==> config.mk <==
export PLATFORM = asap7
export DESIGN_NAME = alu_op_issuer
export DESIGN_NICKNAME = d
export VERILOG_FILES = /design/src/rtl/alu_op_issuer.sv
export SDC_FILE = /design/constraint.sdc
export NUM_CORES = 1
export LEC_CHECK = 0
export ABC_AREA = 1
export BUFFER_PORTS_ARGS = -buffer_cell BUFx2_ASAP7_75t_R
export CAP_MARGIN = 20
export CORE_MARGIN = 1
export CORE_UTILIZATION = 56
export CORNER = BC
export DETAILED_ROUTE_END_ITERATION = 6
export GPL_TIMING_DRIVEN = 0
export HOLD_SLACK_MARGIN = 3.0
export MAX_ROUTING_LAYER = M5
export PLACE_DENSITY = 0.95
export SLEW_MARGIN = 20
export SYNTH_ARGS = -nofsm -noshare
export SYNTH_HDL_FRONTEND = slang
export SYNTH_SLANG_ARGS = --single-unit
export TNS_END_PERCENT = 30
==> constraint.sdc <==
# times in ps, capacitances in fF
create_clock -name clk -period 1217 [get_ports clk]
set_clock_uncertainty 15 [all_clocks]
set_input_delay 121.7 -clock clk [delete_from_list [all_inputs] [get_ports clk]]
set_output_delay 121.7 -clock clk [all_outputs]
set_load 2 [all_outputs]
==> src/rtl/alu_op_issuer.sv <==
// Issue stage in front of the combinational ALU: decodes the request into an ALU select, drives the ALU, and returns the captured result.
// ALU_PIPE_EN: when defined, adds a WAIT state so an ALU with a registered output can be used.
module alu_op_issuer #(
  parameter int DATA_W = 32
) (
  input  logic              clk,
  input  logic              rst,
  input  logic              req_valid,
  output logic              req_ready,
  input  logic [6:0]        req_opcode,
  input  logic [2:0]        req_funct3,
  input  logic              req_funct7_5,
  input  logic [DATA_W-1:0] req_rs1,
  input  logic [DATA_W-1:0] req_rs2,
  input  logic [DATA_W-1:0] req_imm,
  output logic [DATA_W-1:0] alu_a,
  output logic [DATA_W-1:0] alu_b,
  output logic [3:0]        alu_sel,
  input  logic [DATA_W-1:0] alu_out,
  input  logic              alu_zero,
  output logic              res_valid,
  input  logic              res_ready,
  output logic [DATA_W-1:0] res_data,
  output logic              res_taken,
  output logic              res_illegal
);

  localparam logic [3:0] SEL_ADD = 4'd0;
  localparam logic [3:0] SEL_SUB = 4'd1;
  localparam logic [3:0] SEL_AND = 4'd2;
  localparam logic [3:0] SEL_OR  = 4'd3;
  localparam logic [3:0] SEL_XOR = 4'd4;
  localparam logic [3:0] SEL_SLT = 4'd5;
  localparam logic [3:0] SEL_BEQ = 4'd6;
  localparam logic [3:0] SEL_BNE = 4'd7;
  localparam logic [3:0] SEL_BLT = 4'd8;
  localparam logic [3:0] SEL_BGE = 4'd9;

  localparam logic [6:0] OP_R = 7'b0110011;
  localparam logic [6:0] OP_I = 7'b0010011;
  localparam logic [6:0] OP_B = 7'b1100011;

  typedef enum logic [2:0] {
    S_IDLE    = 3'd0,
    S_ISSUE   = 3'd1,
    S_WAIT    = 3'd2,
    S_CAPTURE = 3'd3,
    S_RESP    = 3'd4
  } state_t;

  state_t            state_q, state_d;
  logic [DATA_W-1:0] alu_a_q, alu_a_d;
  logic [DATA_W-1:0] alu_b_q, alu_b_d;
  logic [3:0]        alu_sel_q, alu_sel_d;
  logic              res_valid_q, res_valid_d;
  logic [DATA_W-1:0] res_data_q, res_data_d;
  logic              res_taken_q, res_taken_d;
  logic              res_illegal_q, res_illegal_d;

  logic       dec_illegal;
  logic       dec_use_imm;
  logic [3:0] dec_sel;
  logic       accept;
  logic       res_fire;
  logic       sel_is_branch;

  // Instruction decode: opcode/funct3/funct7[5] -> ALU select code
  always_comb begin
    dec_illegal = 1'b0;
    dec_use_imm = 1'b0;
    dec_sel     = SEL_ADD;
    case (req_opcode)
      OP_R, OP_I: begin
        dec_use_imm = (req_opcode == OP_I);
        case (req_funct3)
          3'b000:  dec_sel = (req_opcode == OP_R && req_funct7_5) ? SEL_SUB : SEL_ADD;
          3'b111:  dec_sel = SEL_AND;
          3'b110:  dec_sel = SEL_OR;
          3'b100:  dec_sel = SEL_XOR;
          3'b010:  dec_sel = SEL_SLT;
          default: dec_illegal = 1'b1;
        endcase
      end
      OP_B: begin
        case (req_funct3)
          3'b000:  dec_sel = SEL_BEQ;
          3'b001:  dec_sel = SEL_BNE;
          3'b100:  dec_sel = SEL_BLT;
          3'b101:  dec_sel = SEL_BGE;
          default: dec_illegal = 1'b1;
        endcase
      end
      default: dec_illegal = 1'b1;
    endcase
  end

  assign req_ready     = (state_q == S_IDLE) && !rst;
  assign accept        = req_valid && req_ready;
  assign res_fire      = res_valid_q && res_ready;
  assign sel_is_branch = (alu_sel_q >= SEL_BEQ);

  // State register and all registered outputs
  always_ff @(posedge clk or posedge rst) begin
    if (rst) begin
      state_q       <= S_IDLE;
      alu_a_q       <= '0;
      alu_b_q       <= '0;
      alu_sel_q     <= SEL_ADD;
      res_valid_q   <= 1'b0;
      res_data_q    <= '0;
      res_taken_q   <= 1'b0;
      res_illegal_q <= 1'b0;
    end else begin
      state_q       <= state_d;
      alu_a_q       <= alu_a_d;
      alu_b_q       <= alu_b_d;
      alu_sel_q     <= alu_sel_d;
      res_valid_q   <= res_valid_d;
      res_data_q    <= res_data_d;
      res_taken_q   <= res_taken_d;
      res_illegal_q <= res_illegal_d;
    end
  end

  // Next-state logic
  always_comb begin
    state_d = state_q;
    case (state_q)
      S_IDLE: begin
        if (accept) state_d = dec_illegal ? S_RESP : S_ISSUE;
      end
`ifdef ALU_PIPE_EN
      S_ISSUE:   state_d = S_WAIT;
`else
      S_ISSUE:   state_d = S_CAPTURE;
`endif
      S_WAIT:    state_d = S_CAPTURE;
      S_CAPTURE: state_d = S_RESP;
      S_RESP: begin
        if (res_fire) state_d = S_IDLE;
      end
      default:   state_d = S_IDLE;
    endcase
  end

  // Datapath and response register updates
  always_comb begin
    alu_a_d       = alu_a_q;
    alu_b_d       = alu_b_q;
    alu_sel_d     = alu_sel_q;
    res_valid_d   = res_valid_q;
    res_data_d    = res_data_q;
    res_taken_d   = res_taken_q;
    res_illegal_d = res_illegal_q;

    if (accept) begin
      res_illegal_d = dec_illegal;
      if (dec_illegal) begin
        // Illegal ops never touch the ALU drive registers
        res_data_d  = '0;
        res_taken_d = 1'b0;
      end else begin
        alu_a_d   = req_rs1;
        alu_b_d   = dec_use_imm ? req_imm : req_rs2;
        alu_sel_d = dec_sel;
      end
    end

    if (state_q == S_CAPTURE) begin
      if (sel_is_branch) begin
        res_data_d  = '0;
        res_taken_d = alu_zero;
      end else begin
        res_data_d  = alu_out;
        res_taken_d = 1'b0;
      end
    end

    // res_valid rises one cycle after RESP is entered and drops on handshake
    if (state_q == S_RESP) begin
      if (!res_valid_q)  res_valid_d = 1'b1;
      else if (res_fire) res_valid_d = 1'b0;
    end
  end

  assign alu_a       = alu_a_q;
  assign alu_b       = alu_b_q;
  assign alu_sel     = alu_sel_q;
  assign res_valid   = res_valid_q;
  assign res_data    = res_data_q;
  assign res_taken   = res_taken_q;
  assign res_illegal = res_illegal_q;

endmodule

==> results of run 1 <==
[flip-flops by register name (all words and copies together), names as in the netlist]
signal,flops
alu_a,32
alu_b,32
res_data,32
alu_sel,4
state_q,3
res_illegal,1
res_taken,1
res_valid,1
[through the flow]
stage / area, um2 / power [mW] / setup WS, ps / util / hold WS [ps]
global route: 117 / 0.304 / 810 / 0.750 / 24.0
floorplan: 93.6 / 0.186 / 678 / - / 21.9
CTS: 117 / 0.295 / 830 / 0.750 / 23.3
global placement: 114 / 0.219 / 583 / 0.734 / 22.7
finish: 117 / 0.293 / 821 / 0.750 / 23.2
detailed placement: 115 / 0.222 / 831 / 0.739 / 23.0
[how the worst max path moves through the flow]
stage          slack (ps)               endpoint  start  depth (start not counted)
6_report              821              req_ready    rst                          5
3_3_place_gp          583  alu_a[14]$_DFFE_PP0P_    rst                          9
4_1_cts               830              req_ready    rst                          5
3_5_place_dp          831              req_ready    rst                          5
5_1_grt               810              req_ready    rst                          5
2_1_floorplan         678              req_ready    rst                          2
[logic make-up after synthesis]
kind of cell	after synthesis
flip-flops	106
AO/OA/AOI/OAI	82
AND/OR/NAND/NOR	304
XOR/XNOR	1
other	1
buffers and inverters	180
[synth_stat cells, drive strengths merged]
| library cell | count |
|---|---|
| XNOR2 | 1 |
| DFFASRHQN | 106 |
| AND4 | 1 |
| BUF | 27 |
| AO21 | 3 |
| NAND2 | 280 |
| TIEHI | 1 |
| OA21 | 2 |
| NOR2 | 13 |
| OAI21 | 72 |
| OR3 | 3 |
| INV | 153 |
| AND2 | 3 |
| NAND3 | 4 |
| AOI21 | 5 |
[layer usage]
layer / wire length (um) / part of all wire / vias up / global-route usage
M6: 0 / 0 / 0 / -
M3: 841 / 0.45 / 460 / 0.206
M1: - / - / 2558 / -
M5: 105 / 0.057 / 0 / 0.0407
M4: 300 / 0.16 / 127 / 0.0617
M7: 0 / 0 / - / -
M2: 609 / 0.33 / 3263 / 0.233
[power by group through the flow]
stage                     Clock, mW  Sequential (mW)  Combinational (mW)
final                        0.0750            0.113               0.105
after global routing         0.0792            0.114               0.111
after CTS                    0.0757            0.113               0.106
after detailed placement          0            0.116               0.106
after global placement            0            0.116               0.104
after floorplan                   0            0.115              0.0710
[final cells by class]
class,count,area share
Sequential cell,106,0.344
Multi-Input combinational cell,387,0.335
Timing Repair Buffer,249,0.160
Inverter,153,0.0581
Tie cell,106,0.0397
Buffer,27,0.0250
Tap cell,92,0.0230
Clock buffer,11,0.0114
Clock inverter,5,0.00362
==> impl_metrics.env, run 1 <==
export IMPL_yosysWarnings=1
export IMPL_area_growth_pct=31.1
export IMPL_grt_pass1_wl_mm=2.97
export IMPL_tns_ps=0
export IMPL_min_from="res_data[13]$_DFFE_PP0P_"
export IMPL_hold_buffers=0
export IMPL_r2r_end="alu_a[14]$_DFFE_PP0P_"
export IMPL_multi_input_comb_area_um2=39.1
export IMPL_cts_buffers=9
export IMPL_synth_simple_gate_area_frac=0.331
export IMPL_design_die_area_um2=213
export IMPL_syn_instance_count=674
export IMPL_drive_gt1_frac=0.331
export IMPL_final_common_cell="BUFx2"
export IMPL_synth_ff_latch_count=106
export IMPL_htree_num_levels=3
export IMPL_clock_latency_ps=50
export IMPL_cts_root_buf="BUFx4"
export IMPL_viasPerCell=5.64
export IMPL_p_comb_frac=0.360
export IMPL_critical_path_endpoint_type="primary output"
export IMPL_ctsLongestPathBuffers=2
export IMPL_mostFrequentLayoutCells="BUFx2, NAND2x1, INVx1"
export IMPL_syn_cell_area_um2=89.0
export IMPL_status="finished, final reports clean"
export IMPL_crit_required_ps=1080
export IMPL_synth_comb_area_leader="simple AND/OR/NAND/NOR gates"
export IMPL_seq_area_frac_synth=0.452
export IMPL_wire_per_inst_um=1.63
export IMPL_cp_common_cell="BUFx2"
export IMPL_yosysUniqueCellTypes=22
export IMPL_stdcell_count=1136
export IMPL_cts_sinks=106
export IMPL_cp_start_kind="primary input"
export IMPL_grt_usage=0.142
export IMPL_synth_top_area_frac=0.452
export IMPL_synth_compound_area_frac=0.106
export IMPL_vias=6408
export IMPL_postCtsResizedCells=0
export IMPL_slowest_stage="INVx3"
export IMPL_nets=1183
export IMPL_synth_fa_ha_area_frac=0
export IMPL_peakVddDrop_mv=0.853
export IMPL_rsz0062_at_grt="false"
export IMPL_hold_path_class="reg -> reg"
export IMPL_p_sw_uw=117
export IMPL_holdPathStages=1
export IMPL_io_buffers=247
export IMPL_fmax_mhz=2530
export IMPL_core_area_um2=156
export IMPL_cpPeakStageDelay_ps=33
export IMPL_io_pins=248
export IMPL_pwr_share_clk=0.256
export IMPL_hpwl_mm=1.57
export IMPL_slew_headroom=0.605
export IMPL_grt_max_degree=45
export IMPL_place_congestion=0.634
export IMPL_p_leak_nw=62.7
export IMPL_cts_setup_buffers=0
export IMPL_period_share=0.325
export IMPL_dp_cells=1120
export IMPL_overflow=0
export IMPL_min_period_ps=396
export IMPL_critPathKind="in -> out"
export IMPL_wl_mm=1.86
export IMPL_num_antenna_cells=0
export IMPL_die_w_um=14.6
export IMPL_p_sw_frac=0.399
export IMPL_pwr_share_seq=0.384
export IMPL_drtPass1Iterations=3
export IMPL_crit_arrival_ps=259
export IMPL_drv_slew=0
export IMPL_drc=0
export IMPL_r2r_slack_ps=984
export IMPL_register_area_um2=40.2
export IMPL_avgSynthCellArea_um2=0.132
export IMPL_finalSetupViolCount=0
export IMPL_path_max_fanout=44
export IMPL_drtAntennaViolNets=0
export IMPL_cp_cell_sequence="BUFx2 > INVx3 > BUFx16f > AND2x2 > BUFx2"
export IMPL_start_util=0.572
export IMPL_grt_pass1_vias=6301
export IMPL_synth_xor_area_share=0.00180
export IMPL_p_int_uw=176
export IMPL_die_y_um=14.6
export IMPL_rr_worst_depth=9
export IMPL_power_density_nw_per_um2=2510
export IMPL_drt_iter0_markers=92
export IMPL_tightest_slew_ps=126
export IMPL_clkSlewWorstSetupHoldPaths_ps=22
export IMPL_hold_viol=0
export IMPL_path_delay_family="buffers and inverters"
export IMPL_nFillCells=821
export IMPL_rows=46
export IMPL_synth_top_cell_by_area="DFFASRHQNx1"
export IMPL_cts_tree="built"
export IMPL_critPathBufInv=4
export IMPL_reg2reg_from="state_q[0]$_DFFE_PP0P_"
export IMPL_hold_end="res_data[13]$_DFFE_PP0P_"
export IMPL_drv_cap=0
export IMPL_synth_area_top_cells="DFFASRHQNx1, NAND2x1, OAI21x1"
Note: power is estimated with default switching activity, not from simulation.
==> inputs of run 2 (changes only) <==
CORE_UTILIZATION = 52   (was 56)
PLACE_DENSITY = 0.92   (was 0.95)
clock period = 385 ps   (was 1217 ps; I/O delays follow)
==> run 2 against run 1 <==
  * Sequential share of layout area shrank 3.9 points
  * Critical path depth grew 4
  * Clock power grew to 3.3 times the previous value
  * Sequential power grew to 3.2 times the previous value
  * Final cell count grew 18%
  * Sequential cell count is the same
  * Worst hold slack lost 15 ps
  * Combinational power grew to 3.7 times the previous value
==> impl_metrics.env, run 2 (same netlist as run 1, synthesis figures left out) <==
export IMPL_status="finished, final reports clean"
export IMPL_vias=7624
export IMPL_tightest_slew_ps=89.8
export IMPL_core_area_um2=169
export IMPL_mostFrequentLayoutCells="BUFx2, NAND2x1, INVx1"
export IMPL_p_leak_nw=71.5
export IMPL_ctsLongestPathBuffers=2
export IMPL_p_sw_frac=0.397
export IMPL_stdcell_count=1341
export IMPL_crit_arrival_ps=255
export IMPL_drv_cap=0
export IMPL_drive_gt1_frac=0.439
export IMPL_viasPerCell=5.69
export IMPL_min_period_ps=234
export IMPL_post_route_util=0.781
export IMPL_place_congestion=0.619
export IMPL_dp_cells=1124
export IMPL_grt_pass1_wl_mm=3.73
export IMPL_cts_sinks=106
export IMPL_design_die_area_um2=227
export IMPL_cts_buffers=9
export IMPL_drtAntennaViolNets=0
export IMPL_htree_num_levels=3
export IMPL_rsz0062_at_grt="false"
export IMPL_nets=1384
export IMPL_io_pins=248
export IMPL_placed_area_um2=115
export IMPL_drc=0
export IMPL_clock_latency_ps=50
export IMPL_start_util=0.528
export IMPL_grt_pass1_vias=7692
export IMPL_p_sw_uw=394
export IMPL_fmax_mhz=4280
export IMPL_tns_ps=0
export IMPL_cts_setup_buffers=0
export IMPL_crit_required_ps=407
export IMPL_cts_root_buf="BUFx4"
export IMPL_cts_tree="built"
export IMPL_rows=48
export IMPL_slew_headroom=0.719
export IMPL_grt_max_degree=48
export IMPL_die_w_um=15.1
export IMPL_final_common_cell="BUFx2"
export IMPL_cp_start_kind="flip-flop"
export IMPL_wire_per_inst_um=1.75
export IMPL_drtPass1Iterations=4
export IMPL_period_share=0.607
export IMPL_power_density_nw_per_um2=7540
export IMPL_hpwl_mm=1.57
export IMPL_area_growth_pct=48.1
export IMPL_hold_slack_ps=7.87
export IMPL_critPathKind="reg -> reg"
export IMPL_pwr_share_seq=0.360
export IMPL_overflow=0
export IMPL_path_max_fanout=10
export IMPL_pwr_share_clk=0.251
export IMPL_num_antenna_cells=0
export IMPL_grt_usage=0.168
export IMPL_wl_mm=2.35
export IMPL_p_comb_frac=0.389
export IMPL_peakVddDrop_mv=3.31
export IMPL_drt_iter0_markers=169
export IMPL_hold_viol=0
export IMPL_hold_path_class="in -> reg"
export IMPL_finalSetupViolCount=0
export IMPL_drv_slew=0
export IMPL_clkSlewWorstSetupHoldPaths_ps=25
export IMPL_die_y_um=15.1
export IMPL_critical_path_endpoint_type="flip-flop"
export IMPL_io_buffers=247
export IMPL_design_area_um2=132
export IMPL_p_int_uw=599
## run 2: critical path, stage by stage, from the launching register on
cell	delay, ps
DFFASRHQNx1	50
NAND2x1	21
NOR2x2	16
NAND3x2	21
INVx2	15
NAND2x2	20
BUFx12f	19
BUFx12f	18
NAND2x2	10
NAND2x2	8
## run 2: cell type report
cell class	count	area (um2)
buffer	27	2.92
clock buffer	12	1.46
clock inverter	4	0.583
fill	766	36.9
inverter	153	6.78
multi-input combinational	387	39.1
sequential	106	40.2
tap	96	2.80
tie	106	4.64
timing repair buffer	450	33.3
## run 2: final timing paths
kind	from	to	slack (ps)	depth (start not counted)
max in group asynchronous	rst	alu_b[3]$_DFFE_PP0P_	279	5
min in group asynchronous	rst	res_data[11]$_DFFE_PP0P_	10	4
max reg2reg	state_q[0]$_DFFE_PP0P_	alu_a[16]$_DFFE_PP0P_	151	9
min	req_rs1[30]	alu_a[30]$_DFFE_PP0P_	8	5
min reg2reg	res_data[30]$_DFFE_PP0P_	res_data[30]$_DFFE_PP0P_	24	1
max	state_q[0]$_DFFE_PP0P_	alu_a[16]$_DFFE_PP0P_	151	9
## run 2: per-layer routing
metal,vias to the layer above,global-route usage,routed length (um)
M1,2960,-,-
M2,3982,0.262,746
M3,567,0.275,1190
M4,115,0.0552,308
M5,0,0.0337,99
M6,0,-,0
M7,-,-,0
## run 2: timing repair
action                                 CTS  global route
setup endpoints to repair                0             0
hold buffers                           201             0
resized for setup                        0             0
endpoints found under the hold margin  128             0
## run 2: metrics by stage
| step | setup slack (ps) | power [mW] |
|---|---|---|
| final | 151 | 0.993 |
| after global routing | 145 | 1.03 |
| after CTS | 155 | 0.988 |
| after detailed placement | 138 | 0.702 |
| after global placement | 1.93 | 0.693 |
| after floorplan | 63.8 | 0.587 |
## run 2: power by group through the flow
stage / combinational (mW) / sequential (mW) / clock (mW)
finish: 0.386 / 0.358 / 0.249
global route: 0.403 / 0.360 / 0.263
CTS: 0.381 / 0.357 / 0.250
detailed placement: 0.336 / 0.366 / 0
global placement: 0.328 / 0.365 / 0
floorplan: 0.224 / 0.363 / 0
==> inputs of run 3 (changes only) <==
CORE_UTILIZATION = 47   (was 52)
PLACE_DENSITY = 0.88   (was 0.92)
clock period = 200 ps   (was 385 ps; I/O delays follow)
==> run 3 against run 2 <==
  * The run now ends with negative setup slack unresolved
  * Sequential cell count unchanged
  * Design area up 17%
  * Utilization rose by 5.5 points
  * Global-route usage fell by 1.3 points
  * Worst setup slack got worse by 170 ps
  * Largest cell class is now buffers
  * Critical endpoint is now alu_a[25]$_DFFE_PP0P_
  * Routed wire length grew 38%
  * Highest routed layer unchanged
  * Largest power group unchanged
==> impl_metrics.env, run 3 (same netlist as run 1, synthesis figures left out) <==
export IMPL_fin_ws_ps=-18.1
export IMPL_finalSetupViolCount=100
export IMPL_drive_gt1_frac=0.544
export IMPL_holdPathStages=6
export IMPL_hold_slack_ps=4.05
export IMPL_core_area_um2=185
export IMPL_crit_required_ps=224
export IMPL_dp_cells=1126
export IMPL_cts_sinks=106
export IMPL_grt_pass1_vias=7840
export IMPL_io_pins=248
export IMPL_drt_iter0_markers=131
export IMPL_tightest_slew_ps=167
export IMPL_cp_common_cell="NAND2x1"
export IMPL_htree_num_levels=3
export IMPL_cts_root_buf="BUFx4"
export IMPL_ctsLongestPathBuffers=2
export IMPL_clkSlewWorstSetupHoldPaths_ps=27
export IMPL_p_leak_nw=90.3
export IMPL_drv_cap=0
export IMPL_cpPeakStageDelay_ps=50
export IMPL_finalPower_mw=2.10
export IMPL_hold_path_class="in -> reg"
export IMPL_num_antenna_cells=0
export IMPL_slowest_stage="DFFASRHQNx1"
export IMPL_grt_usage=0.155
export IMPL_wl_mm=3.24
export IMPL_design_area_um2=155
export IMPL_rsz0062_at_grt="true"
export IMPL_io_buffers=247
export IMPL_drtPass1Iterations=4
export IMPL_cts_tree="built"
export IMPL_peakVddDrop_mv=6.60
export IMPL_hpwl_mm=1.52
export IMPL_placed_area_um2=115
export IMPL_start_util=0.481
export IMPL_place_congestion=0.589
export IMPL_final_common_cell="BUFx2"
export IMPL_die_w_um=15.8
export IMPL_rr_worst_depth=8
export IMPL_period_share=1.09
export IMPL_critPathKind="reg -> reg"
export IMPL_path_max_fanout=10
export IMPL_grt_max_degree=109
export IMPL_design_die_area_um2=248
export IMPL_die_y_um=15.8
export IMPL_cts_buffers=9
export IMPL_area_growth_pct=73.9
export IMPL_nFillCells=617
export IMPL_cp_start_kind="flip-flop"
export IMPL_nets=1666
export IMPL_min_period_ps=218
export IMPL_power_density_nw_per_um2=13600
export IMPL_slew_headroom=0.477
export IMPL_stdcell_count=1627
export IMPL_violations="negative setup slack"
export IMPL_drtAntennaViolNets=0
export IMPL_hold_viol=0
export IMPL_viasPerCell=5.83
export IMPL_crit_arrival_ps=242
export IMPL_status="complete, but fails checks"
export IMPL_drv_slew=0
export IMPL_overflow=0
export IMPL_grt_pass1_wl_mm=3.74
export IMPL_vias=9489
export IMPL_mostFrequentLayoutCells="BUFx2, NAND2x1, INVx1"
export IMPL_cp_cell_sequence="INVx2 > NOR2x2 > NAND3x2 > BUFx3 > AOI21x1 > BUFx2 > NAND2x1 > NAND2x1"
export IMPL_clock_latency_ps=52
export IMPL_critical_path_endpoint_type="flip-flop"
export IMPL_drc=0
export IMPL_fmax_mhz=4580
export IMPL_rows=50
export IMPL_wire_per_inst_um=1.99
[run 3: changes by cell type in the layout (fill, tap and decap cells not counted), moves of 2 or more]
cell / delta
INVx3: -2
BUFx6f: +3
BUFx3: +12
CKINVDCx8: +3
INVx5: +2
BUFx12f: +9
BUFx16f: -2
BUFx2: +258
BUFx12: -2
[run 3: worst max-delay path: cells and delay by family (launching register included)]
kind / cells / cell delay [ps]
buffers and inverters: 3 / 64
and+or+nand+nor: 4 / 53
AOI/OAI and AO/OA: 1 / 16
DFF: 1 / 50
[run 3: worst paths after layout]
path                                    startpoint                        to  slack, ps
min                                    req_rs1[11]     alu_a[11]$_DFFE_PP0P_          4
max in group asynchronous                      rst     alu_b[24]$_DFFE_PP0P_        104
min reg2reg                res_data[4]$_DFFE_PP0P_   res_data[4]$_DFFE_PP0P_         24
max                         state_q[2]$_DFFE_PP0P_     alu_a[25]$_DFFE_PP0P_        -18
max reg2reg                 state_q[2]$_DFFE_PP0P_     alu_a[25]$_DFFE_PP0P_        -18
min in group asynchronous                      rst  res_data[15]$_DFFE_PP0P_          5
[run 3: timing repair]
item	in CTS	in global routing
pin swaps	4	22
setup endpoints to repair	100	100
gates cloned	2	3
gates resized for setup	20	13
hold endpoints to repair	211	205
setup buffers	9	9
hold buffers	234	230
[run 3: area by class of cell]
type / count / area, um2 / share of cell area
Timing Repair Buffer: 733 / 54.7 / 0.353
Sequential cell: 106 / 40.2 / 0.260
Multi-Input combinational cell: 387 / 39.2 / 0.253
Inverter: 153 / 6.82 / 0.0441
Tie cell: 106 / 4.64 / 0.0300
Buffer: 26 / 3.79 / 0.0245
Tap cell: 100 / 2.92 / 0.0188
Clock inverter: 7 / 1.62 / 0.0105
Clock buffer: 9 / 0.919 / 0.00593
[run 3: power breakdown]
group          leakage, nW  switching, mW  internal, mW
combinational         78.1          0.484         0.442
clock                 1.46          0.336         0.150
sequential            10.8         0.0577         0.632
total                 90.3          0.877          1.22
[run 3: metrics by stage]
stage                     setup TNS (ps)  utilization  setup WS [ps]
after floorplan                     -354            -          -12.3
after global placement             -4704        0.619          -62.4
after detailed placement           -4407        0.619          -59.0
after CTS                          -1010        0.735          -16.5
after global routing               -1873        0.836          -24.3
final                              -1250        0.836          -18.1
[run 3: layer usage]
layer	track usage	routed length [um]	vias up	part of all wire
M1	-	-	3524	-
M2	0.229	879	4898	0.27
M3	0.256	1780	919	0.55
M7	-	0	-	0
M6	-	0	0	0
M5	0.0408	164	0	0.051
M4	0.0535	413	148	0.13
